<file path="config.mk">
export PLATFORM = asap7
export DESIGN_NAME = audio_slot_scheduler
export DESIGN_NICKNAME = d
export VERILOG_FILES = /design/src/rtl/audio_slot_scheduler.sv
export SDC_FILE = /design/constraint.sdc
export NUM_CORES = 1
export LEC_CHECK = 0
export ABC_AREA = 1
export BUFFER_PORTS_ARGS = -buffer_cell BUFx2_ASAP7_75t_R
export CAP_MARGIN = 10
export CORE_MARGIN = 1
export CORE_UTILIZATION = 55
export CORNER = TC
export DETAILED_ROUTE_END_ITERATION = 6
export GPL_TIMING_DRIVEN = 0
export HOLD_SLACK_MARGIN = 2.0
export PLACE_DENSITY = 0.76
export SLEW_MARGIN = 20
export SYNTH_ARGS = -nofsm -noshare
export SYNTH_HDL_FRONTEND = slang
export SYNTH_SLANG_ARGS = --single-unit
</file>
<file path="constraint.sdc">
# times in ps, capacitances in fF
create_clock -name clock -period 540 [get_ports clock]
set_input_delay 54 -clock clock [delete_from_list [all_inputs] [get_ports clock]]
set_output_delay 54 -clock clock [all_outputs]
set_load 5 [all_outputs]
</file>
<file path="src/rtl/audio_slot_scheduler.sv">
// audio_slot_scheduler: packs RF words with a framed PCM/ADC side-channel carried in bits [15:10]
module audio_slot_scheduler #(
  parameter int FRAME_LEN  = 512,
  parameter int DROP_CNT_W = 8
) (
  input  logic                  clock,
  input  logic                  reset,
  input  logic                  enable,
  input  logic [9:0]            rf_in,
  input  logic                  rf_valid,
  input  logic [23:0]           pcm_left,
  input  logic [23:0]           pcm_right,
  input  logic                  pcm_ready,
  input  logic [11:0]           adc_left,
  input  logic [11:0]           adc_right,
  input  logic                  adc_ready,
  output logic [15:0]           data_out,
  output logic                  data_valid,
  output logic                  frame_start,
  output logic                  pcm_overrun,
  output logic                  adc_overrun,
  output logic [DROP_CNT_W-1:0] drop_count
);
  localparam int CW = $clog2(FRAME_LEN);
  localparam logic [1:0] IDLE = 2'd0, HEAD = 2'd1, PAYLOAD = 2'd2, FILL = 2'd3;
  logic [1:0] state;
  logic [CW-1:0] cnt;
  logic [3:0] seq;
  logic [23:0] pcm_l_h, pcm_r_h;
  logic [11:0] adc_l_h, adc_r_h;
  logic pcm_pend, adc_pend;
  logic [71:0] snap, sh;
  logic pcm_fresh, adc_fresh, pcm_ovr_f, adc_ovr_f;
  logic emit, snap_now, pcm_ovr_ev, adc_ovr_ev;
  logic [5:0] chunk, csum, c1;
  logic [DROP_CNT_W:0] drop_sum;
  int idx;
  assign emit       = enable && state != IDLE && rf_valid;
  assign snap_now   = emit && state == HEAD;
  assign pcm_ovr_ev = pcm_ready && pcm_pend && !snap_now;
  assign adc_ovr_ev = adc_ready && adc_pend && !snap_now;
  assign drop_sum   = {1'b0, drop_count} + (DROP_CNT_W+1)'(pcm_ovr_ev) + (DROP_CNT_W+1)'(adc_ovr_ev);
  assign c1         = {pcm_fresh, adc_fresh, pcm_ovr_f, adc_ovr_f, 2'b00};
  // snap holds chunks 2..13 with chunk 2 in the top bits
  always_comb begin
    idx = int'(cnt);
    sh = snap >> (6 * (13 - idx));
    csum = {2'b10, seq} ^ c1;
    for (int i = 0; i < 12; i++) csum = csum ^ snap[6*i +: 6];
    chunk = idx == 0 ? {2'b10, seq} :
            idx == 1 ? c1 :
            idx < 14 ? sh[5:0] :
            idx == 14 ? csum : 6'd0;
  end
  always_ff @(posedge clock) begin
    if (reset) begin
      state <= IDLE;
      cnt <= '0;
      seq <= '0;
      {pcm_l_h, pcm_r_h, adc_l_h, adc_r_h} <= '0;
      {pcm_pend, adc_pend} <= '0;
      snap <= '0;
      {pcm_fresh, adc_fresh, pcm_ovr_f, adc_ovr_f} <= '0;
      data_out <= '0;
      data_valid <= 1'b0;
      frame_start <= 1'b0;
      pcm_overrun <= 1'b0;
      adc_overrun <= 1'b0;
      drop_count <= '0;
    end else begin
      if (pcm_ready) {pcm_l_h, pcm_r_h} <= {pcm_left, pcm_right};
      if (adc_ready) {adc_l_h, adc_r_h} <= {adc_left, adc_right};
      pcm_pend <= pcm_ready || (pcm_pend && !snap_now);
      adc_pend <= adc_ready || (adc_pend && !snap_now);
      pcm_overrun <= pcm_overrun || pcm_ovr_ev;
      adc_overrun <= adc_overrun || adc_ovr_ev;
      drop_count <= drop_sum[DROP_CNT_W] ? '1 : drop_sum[DROP_CNT_W-1:0];
      data_valid <= emit;
      frame_start <= snap_now;
      if (emit) data_out <= {chunk, rf_in};
      // stale sources keep their previous snapshot data
      if (snap_now) begin
        {pcm_fresh, adc_fresh, pcm_ovr_f, adc_ovr_f} <= {pcm_pend, adc_pend, pcm_overrun, adc_overrun};
        if (pcm_pend) snap[71:24] <= {pcm_l_h, pcm_r_h};
        if (adc_pend) snap[23:0] <= {adc_l_h, adc_r_h};
      end
      if (!enable) begin
        state <= IDLE;
        cnt <= '0;
      end else if (state == IDLE) begin
        state <= HEAD;
      end else if (rf_valid) begin
        cnt <= cnt + 1'b1;
        state <= (&cnt) ? HEAD : (cnt == CW'(15)) ? FILL : (state == HEAD) ? PAYLOAD : state;
        if (&cnt) seq <= seq + 1'b1;
      end
    end
  end
endmodule

</file>
==> metrics, run 1 <==
share of cells above drive strength 1=0.471; Synth Cell Area=172 um2; first-pass GRT wire length=6210 um; Post-Place Cells=1,630; Setup Buffers After CTS=0; max-cap viol count=0; Clk Latency, worst-skew pair=93 ps; Global Route Usage Sum=0.128; cell-internal power=0.000689 W; gate count of the mapped netlist=1,388; Synth warnings=1; TNS Setup=0 ps; critical path required time=617 ps; Combinational Power Share=0.145; CTS tree=done; remaining global-route overflow=0; Routed WL=4120 um; Initial Util=0.556; Rows=65; DRT Pass-1 Iters=4; Pleak=203 nW; Post-Route Utilization=0.654; pin count of the biggest net entering global routing=19; First DRT Iteration DRCs=280; Clk Tree Root Cell=BUFx4; P per Cell Area=4630 mW/mm2; worst min-delay path class=in -> reg; DP Wirelength=3120 um; vias per cell=7.30; Clock power frac=0.381; syn_area_per_cell=0.124 um2; crit path capture type=register; critical path class=reg -> reg; VDD IR max=2.34 mV; Worst Hold End=pcm_r_h[19]; Final Worst Setup Slack=108 ps; chip height=19.7 um; Core Region=309 um2; net switching power=0.000246 W; final antenna-violating net count=0; switching share of total power=0.263; RSZ-0062 raised after global routing=false; Die ar.=387 um2; Hold Path Depth=3; post-route minimum period=432 ps; syn_nets=1,477; Placement Setup Slack=113 ps; Reg-to-Reg End=drop_count[5]; Routability Congestion=0.672; I/O Pins=116; Longest Clk Path Bufs=2; H-tree depth=4; hold slack=4.66 ps; Slew Limit Headroom=0.679; Synth cell types=35; Worst Setup Start Kind=register; Routed wire per std cell=2.26 um; vias in the first global route=12,030; f_max=2310 MHz; HP Start=pcm_right[19]; port bufs=112; clock sinks=193; area delta synth->final=17.6%; FILL cells=1,543; Via Count=13,279; measured slew at the worst slew-check pin=103 ps; Final Hold Viols=0; sequential share of the synthesized area=0.328; Setup Viol. Count Final=0; status=finished clean; Antenna Cells=0; Die X=19.7 um; Max Slew Vio Count=0; RR Startpoint=state[0]; Clk pin slew, worst setup/hold paths=19 ps; post-synthesis register bit count=193; register share of total power=0.474; fin cells=1,819; detailed-route DRC error count=0; reg-to-reg slack, setup=108 ps; CP arrival=510 ps; clock skew=12.2 ps; Final period util=0.801; CP Max Fanout=6; Num CTS Buffers=17; Worst Reg-to-Reg Cells=12; Final nets=1,765
==> timing repair <==
| action | in CTS | in global routing |
|---|---|---|
| hold buffers | 124 | 33 |
| resized for setup | 0 | 0 |
| hold endpoints to repair | 84 | 33 |
==> stage by stage <==
stage	total power, W	instance area (um2)
4_1_cts	0.000933	200
5_1_grt	0.000955	202
3_3_place_gp	0.000574	184
2_1_floorplan	0.000549	172
3_5_place_dp	0.000574	184
6_report	0.000936	202
==> registers in the layout, summed over array words and instances (netlist names), 2 cells and up <==
signal	cells
adc_l_h	12
state	2
seq	4
adc_r_h	12
drop_count	8
snap	72
data_out	16
cnt	9
pcm_l_h	24
pcm_r_h	24
==> logic make-up after synthesis <==
group | after synthesis | share of synthesized area
adders and majority gates | 1 | 0.00119
buffers and inverters | 275 | 0.0918
xor gates and xnor gates | 79 | 0.0738
AOI/OAI and AO/OA | 459 | 0.290
and+or+nand+nor | 381 | 0.216
DFF | 193 | 0.328
==> synth_stat cells, drive strengths merged <==
cell | count | share of area
OAI21 | 65 | 0.044
OR2 | 6 | 0.0031
FA | 1 | 0.0012
NAND2 | 174 | 0.091
OAI22 | 6 | 0.0051
NOR2 | 72 | 0.038
INV | 184 | 0.048
AO21 | 42 | 0.021
AOI221 | 1 | 0.0012
XNOR2 | 7 | 0.0065
AOI21 | 72 | 0.049
BUF | 91 | 0.044
OR4 | 8 | 0.0048
AND2 | 23 | 0.012
DFFHQN | 193 | 0.33
OA211 | 74 | 0.050
AND5 | 2 | 0.0014
AOI211 | 1 | 0.0010
NOR3 | 3 | 0.0043
AND3 | 28 | 0.014
NAND3 | 31 | 0.030
OR3 | 34 | 0.017
OA21 | 198 | 0.12
XOR2 | 72 | 0.067
==> layout make-up <==
| class | count | area [um2] | area share |
|---|---|---|---|
| tap | 130 | 3.79 | 0.0188 |
| clock inverter | 10 | 2.49 | 0.0123 |
| timing repair buffer | 269 | 19.6 | 0.0971 |
| multi-input combinational | 920 | 99.7 | 0.493 |
| inverter | 184 | 8.28 | 0.0410 |
| sequential | 193 | 56.3 | 0.279 |
| buffer | 91 | 7.48 | 0.0370 |
| clock buffer | 22 | 4.40 | 0.0218 |
==> routing by layer <==
metal,global-route usage,vias to the layer above,routed length (um)
M4,0.0357,120,462
M3,0.258,874,2010
M5,0.0268,0,103
M1,-,5131,-
M2,0.300,7154,1540
M6,0,0,0
M7,0,-,0
==> power by group through the flow <==
stage / Combinational (W) / Clock [W] / Sequential [W]
6_report: 0.000136 / 0.000357 / 0.000444
5_1_grt: 0.000141 / 0.000369 / 0.000444
4_1_cts: 0.000130 / 0.000359 / 0.000444
3_5_place_dp: 0.000115 / 0 / 0.000460
3_3_place_gp: 0.000114 / 0 / 0.000459
2_1_floorplan: 0.0000907 / 0 / 0.000459
==> layout by cell type (no fill, tap or decap), types with 2 or more instances in the layout <==
cell	Yosys	routed
OR3x1	34	34
INVx1	175	175
INVx4	3	3
AND2x2	22	22
OAI22x1	6	6
DFFHQNx1	193	193
XNOR2x2	7	7
NOR2x2	4	4
INVx2	5	5
BUFx2	73	343
NOR3x2	2	2
NOR2x1	68	68
XOR2x2	72	72
OA211x2	74	74
AND3x1	28	28
AO21x1	42	42
AND5x1	2	2
INVx5	0	2
BUFx3	10	10
NAND2x1	167	167
CKINVDCx6p67	0	2
OAI21x1	65	65
AOI21x1	72	72
BUFx10	0	18
OR4x1	8	8
NAND3x1	30	30
BUFx6f	7	7
NAND2x2	7	7
CKINVDCx5p33	0	3
OR2x2	6	6
OA21x2	198	198
INVx3	1	2
==> critical path: stages, from the launching register on <==
cell	delay [ps]
DFFHQNx1	59
INVx1	17
NAND2x1	27
NOR2x1	32
AND2x2	39
NOR2x1	16
AND2x2	27
FAx1	33
OR4x1	52
NOR2x1	20
AND3x1	35
AND2x2	32
OA21x2	25
==> worst max path at each step <==
stage,slack (ps),end,startpoint,depth (start not counted)
floorplan,148,drop_count[0],state[0],12
global placement,118,drop_count[5],state[0],12
detailed placement,113,drop_count[5],state[0],12
CTS,112,drop_count[1],state[0],12
global route,89,drop_count[1],state[0],12
finish,108,drop_count[5],state[0],12
No activity file was read; power rests on OpenSTA's default activity.
==> run 2, diff against run 1 <==
- PLACE_DENSITY: 0.76 -> 0.79
- clock period: 540 -> 370 ps (I/O delays scaled with it)
==> run 2 against run 1 <==
Net effect: via count up 4.4%; clock power up 43%; final cell count up 4.2%; critical path type unchanged; largest cell class unchanged.
==> metrics, run 2 (same netlist as run 1, synthesis figures left out) <==
status=finished clean; First DRT Iteration DRCs=310 (+11%); P per Cell Area=6620 mW/mm2 (+43%); grt M3 use=0.284 (+0.0269); VDD IR max=4.17 mV (+78%); DP Wirelength=3100 um (-0.64%); H-tree depth=4 (unchanged); area delta synth->final=20.8%; vias in the first global route=12,654 (+5.2%); CTS tree=done; Setup Viol. Count Final=0 (unchanged); Max Slew Vio Count=0 (unchanged); cell-internal power=0.00102 W (+47%); Final Hold Viols=0 (unchanged); Combinational Power Share=0.157 (+0.012); Clock power frac=0.370 (-0.011); first-pass GRT wire length=6580 um (+5.9%); Most Used Layer, Global Route=M2; Final Cell Area=207 um2 (+2.7%); port bufs=112 (unchanged); Largest Register=snap; Placed Area=184 um2 (about the same); commonest non-fill, non-tap cell in the layout=BUFx2; M2 Usage GRT=0.300 (about the same); final antenna-violating net count=0 (unchanged); Routability Congestion=0.676 (+0.57%); worst min-delay path class=in -> reg; Placement Setup Slack=-46.6 ps (-159 ps); M4 Usage GRT=0.0371 (+0.00142); Final nets=1,842 (+4.4%); Die X=19.7 um (unchanged); DRT Pass-1 Iters=4 (unchanged); Slew Limit Headroom=0.665 (-0.0142); chip height=19.7 um (unchanged); Routed WL=4340 um (+5.5%); Core Region=309 um2 (unchanged); Longest Clk Path Bufs=2 (unchanged); CP arrival=436 ps (-74 ps); Worst Setup Start Kind=register; Rows=65 (unchanged); critical path class=reg -> reg; pin count of the biggest net entering global routing=18 (-1); max-cap viol count=0 (unchanged); most frequent cells in the layout=409 x BUFx2, 198 x OA21x2, 193 x DFFHQNx1; I/O Pins=116 (unchanged); share of cells above drive strength 1=0.498 (+0.0270); vias per cell=7.31 (+0.18%); Pleak=212 nW (+4.2%); Global Route Usage Sum=0.135 (+0.00705); clock skew=7.32 ps (-4.85 ps); Via Count=13,866 (+4.4%); Final period util=0.980 (+0.179); post-route minimum period=363 ps (-69.9 ps); Routed wire per std cell=2.29 um (+1.2%); max FFs per register=72 (unchanged); Clk pin slew, worst setup/hold paths=23 ps (+4 ps); clock sinks=193 (unchanged); Num CTS Buffers=17 (unchanged); switching share of total power=0.260 (-0.00351); crit path capture type=register; critical path required time=443 ps (-175 ps); Die ar.=387 um2 (unchanged); Antenna Cells=0 (unchanged); Clk Latency, worst-skew pair=89 ps (-4 ps); detailed-route DRC error count=0 (unchanged); Final Worst Setup Slack=7.43 ps (-100 ps); net switching power=0.000356 W (+45%); CP Max Fanout=10 (+4); Clk Tree Root Cell=BUFx4; Initial Util=0.556 (unchanged); f_max=2760 MHz (+19%); remaining global-route overflow=0 (unchanged); measured slew at the worst slew-check pin=107 ps (+4.54 ps); register share of total power=0.472 (-0.002)
==> run 2: cell count changes in the layout (fill, tap and decap cells not counted), sizes merged <==
cell | before | now
BUF | 382 | 460
CKINVDC | 6 | 2
INV | 188 | 191
==> run 2: worst max-delay path: stages (launching register included) <==
cell	delay, ps
DFFHQNx1	61
BUFx3	24
AO21x1	43
NOR2x2	33
INVx1	19
OR3x1	17
BUFx2	27
BUFx2	44
BUFx2	42
OA211x2	34
==> run 2: path summary, 6_finish.rpt <==
check                      from            end  slack [ps]  cells after the start
setup / recovery       state[0]       snap[49]           7                      9
hold / removal            reset   data_out[10]           3                      4
setup reg to reg       state[0]       snap[49]           7                      9
hold reg to reg   drop_count[7]  drop_count[6]          64                      2
==> run 2: routing by layer <==
layer / up-vias / wire length (um)
M1: 5285 / -
M2: 7424 / 1540
M3: 1016 / 2180
M4: 135 / 479
M5: 4 / 134
M6: 2 / 2
M7: - / 0
==> run 2: timing repair <==
action | CTS | global route
hold buffers | 214 | 9
endpoints found under the hold margin | 90 | 9
setup buffers | 6 | 5
resized for setup | 2 | 7
setup endpoints to repair | 9 | 42
pin swaps | 4 | 3
==> run 2: cell type report <==
type	count	area (um2)
inverters	184	8.33
flip-flops and latches	193	56.3
clock buffers	23	4.48
well taps	130	3.79
repair buffers	346	25.6
plain buffers	91	7.52
fillers	1484	101
clock inverters	9	1.41
multi-input cells	920	100
==> run 2: metrics by stage <==
stage / utilization / total power [W] / hold slack (ps) / setup TNS, ps / std cells
detailed placement: 0.595 / 0.000838 / 64.1 / -311 / 1630
global route: 0.672 / 0.00140 / 2.07 / -16.0 / 1896
CTS: 0.667 / 0.00137 / 2.07 / 0 / 1882
finish: 0.672 / 0.00137 / 3.48 / 0 / 1896
floorplan: - / 0.000802 / 47.7 / -77.0 / 1388
global placement: 0.595 / 0.000837 / 63.3 / -268 / 1630
==> run 2: power by group through the flow <==
stage,combinational [W],sequential [W],clock (W)
after global placement,0.000166,0.000670,0
final,0.000216,0.000648,0.000509
after CTS,0.000209,0.000649,0.000508
after detailed placement,0.000167,0.000671,0
after floorplan,0.000132,0.000669,0
after global routing,0.000224,0.000649,0.000526
==> run 3, diff against run 2 <==
- CELL_PAD_IN_SITES_DETAIL_PLACEMENT: not set -> 0
- CELL_PAD_IN_SITES_GLOBAL_PLACEMENT: not set -> 1
- CORE_UTILIZATION: 55 -> 43
- PLACE_DENSITY: 0.79 -> not set
- PLACE_DENSITY_LB_ADDON: not set -> 0.1
- RECOVER_POWER: not set -> 50
- SKIP_CTS_REPAIR_TIMING: not set -> 1
==> run 3 against run 2 <==
Net effect: die area is 25% higher; count of clock-buffer cells in the layout grew 2; worst hold slack gained 11 ps; fmax is 2.0% lower.
==> metrics, run 3 (same netlist as run 1, synthesis figures left out) <==
Routed wire per std cell=2.31 um (+0.85%); FILL cells=2,198 (+48%); Routed WL=4520 um (+4.1%); TNS Setup=0 ps (unchanged); max FFs per register=72 (unchanged); status=finished clean; CTS tree=done; remaining global-route overflow=0 (unchanged); Final Hold Viols=0 (unchanged); Pleak=220 nW (+3.6%); chip height=22.0 um (+12%); Die X=22.0 um (+12%); DP Wirelength=3520 um (+14%); vias in the first global route=11,080 (-12%); vias per cell=6.88 (-5.9%); share of cells above drive strength 1=0.513 (+0.0155); max-cap viol count=0 (unchanged); critical path class=reg -> reg; Antenna Cells=0 (unchanged); pin count of the biggest net entering global routing=18 (unchanged); Initial Util=0.437 (-0.119); Largest Register=snap; detailed-route DRC error count=0 (unchanged); worst min-delay path class=in -> reg; Longest Clk Path Bufs=2 (unchanged); Setup Viol. Count Final=0 (unchanged); CP Max Fanout=6 (-4); commonest non-fill, non-tap cell in the layout=BUFx2; reg-to-reg slack, setup=0.1 ps (-7 ps); CP arrival=445 ps (+10 ps); Core Region=393 um2 (+27%); hold slack=14.6 ps (+11.1 ps); First DRT Iteration DRCs=178 (-43%); port bufs=112 (unchanged); most frequent cells in the layout=439 x BUFx2, 198 x OA21x2, 191 x DFFHQNx1; Routability Congestion=0.624 (-7.7%); final antenna-violating net count=0 (unchanged); HP Start=enable; clock skew=7.41 ps (+0.0905 ps); Final Worst Setup Slack=0.104 ps (-7.33 ps); Clk pin slew, worst setup/hold paths=18 ps (-4 ps); I/O Pins=116 (unchanged); Via Count=13,478 (-2.8%); Placement Setup Slack=-50.6 ps (-3.94 ps); clock sinks=193 (unchanged); P per Cell Area=6660 mW/mm2 (+0.69%); first-pass GRT wire length=6420 um (-2.4%); Num CTS Buffers=17 (unchanged); Rows=73 (+12%); area delta synth->final=23.8%; RR Startpoint=state[0]; crit path capture type=register; VDD IR max=2.95 mV (-29%); Clk Tree Root Cell=BUFx4; Slew Limit Headroom=0.663 (-0.00266); Tot Pwr=0.00142 W (+3.2%); DRT Pass-1 Iters=4 (unchanged); Post-Route Utilization=0.541 (-0.130); critical path required time=445 ps (+2 ps); Clk Latency, worst-skew pair=92 ps (+2 ps); Final nets=1,888 (+2.5%); Worst Setup Start Kind=register; post-route minimum period=370 ps (+7.33 ps); worst setup path start=state[0]; H-tree depth=4 (unchanged); Die ar.=483 um2 (+25%); Max Slew Vio Count=0 (unchanged); Final period util=1.00 (+0.0198); Global Route Usage Sum=0.109 (-0.0260); f_max=2700 MHz (-2.0%); measured slew at the worst slew-check pin=108 ps (+0.852 ps); RSZ-0062 raised after global routing=true
[run 3: worst paths after layout]
path | to | cells after the start
hold reg to reg | data_out[10] | 2
setup / recovery | drop_count[4] | 12
setup reg to reg | drop_count[4] | 12
hold / removal | pcm_fresh | 5
[run 3: per-layer routing]
metal	wire [um]	up-vias	track usage	share of wire
M4	343	91	0.0362	0.076
M7	0	-	0	0
M6	0	0	0	0
M2	1960	7387	0.267	0.43
M5	76	0	0.0164	0.017
M1	-	5378	-	-
M3	2150	622	0.211	0.48
[run 3: per-stage QoR]
stage / cell area, um2 / instances
floorplan: 172 / 1388
global placement: 184 / 1646
detailed placement: 184 / 1646
CTS: 191 / 1678
global route: 213 / 1958
finish: 213 / 1958
[run 3: critical path: stages, from the launching register on]
cell,delay [ps]
DFFHQNx1,61
INVx2,15
NAND2x2,16
NOR2x2,18
AND2x4,28
NOR2x2,13
AND2x4,22
FAx1,26
OR4x1,51
NOR2x1,22
AND3x4,33
AND2x4,23
OA21x2,22
[run 3: final cells by class]
| class | instances | area (um2) | area share |
|---|---|---|---|
| Sequential cell | 193 | 56.3 | 0.265 |
| Tap cell | 146 | 4.26 | 0.0200 |
| Inverter | 184 | 8.34 | 0.0392 |
| Timing Repair Buffer | 392 | 29.1 | 0.137 |
| Buffer | 91 | 7.61 | 0.0358 |
| Clock buffer | 25 | 5.12 | 0.0241 |
| Multi-Input combinational cell | 920 | 100 | 0.472 |
| Clock inverter | 7 | 1.50 | 0.00707 |
[run 3: report_power, final]
| part | total, W | internal (W) | switching (W) |
|---|---|---|---|
| combinational | 0.000222 | 0.000119 | 0.000104 |
| sequential | 0.000648 | 0.000639 | 0.00000865 |
| clock | 0.000546 | 0.000302 | 0.000244 |
| total | 0.00142 | 0.00106 | 0.000357 |
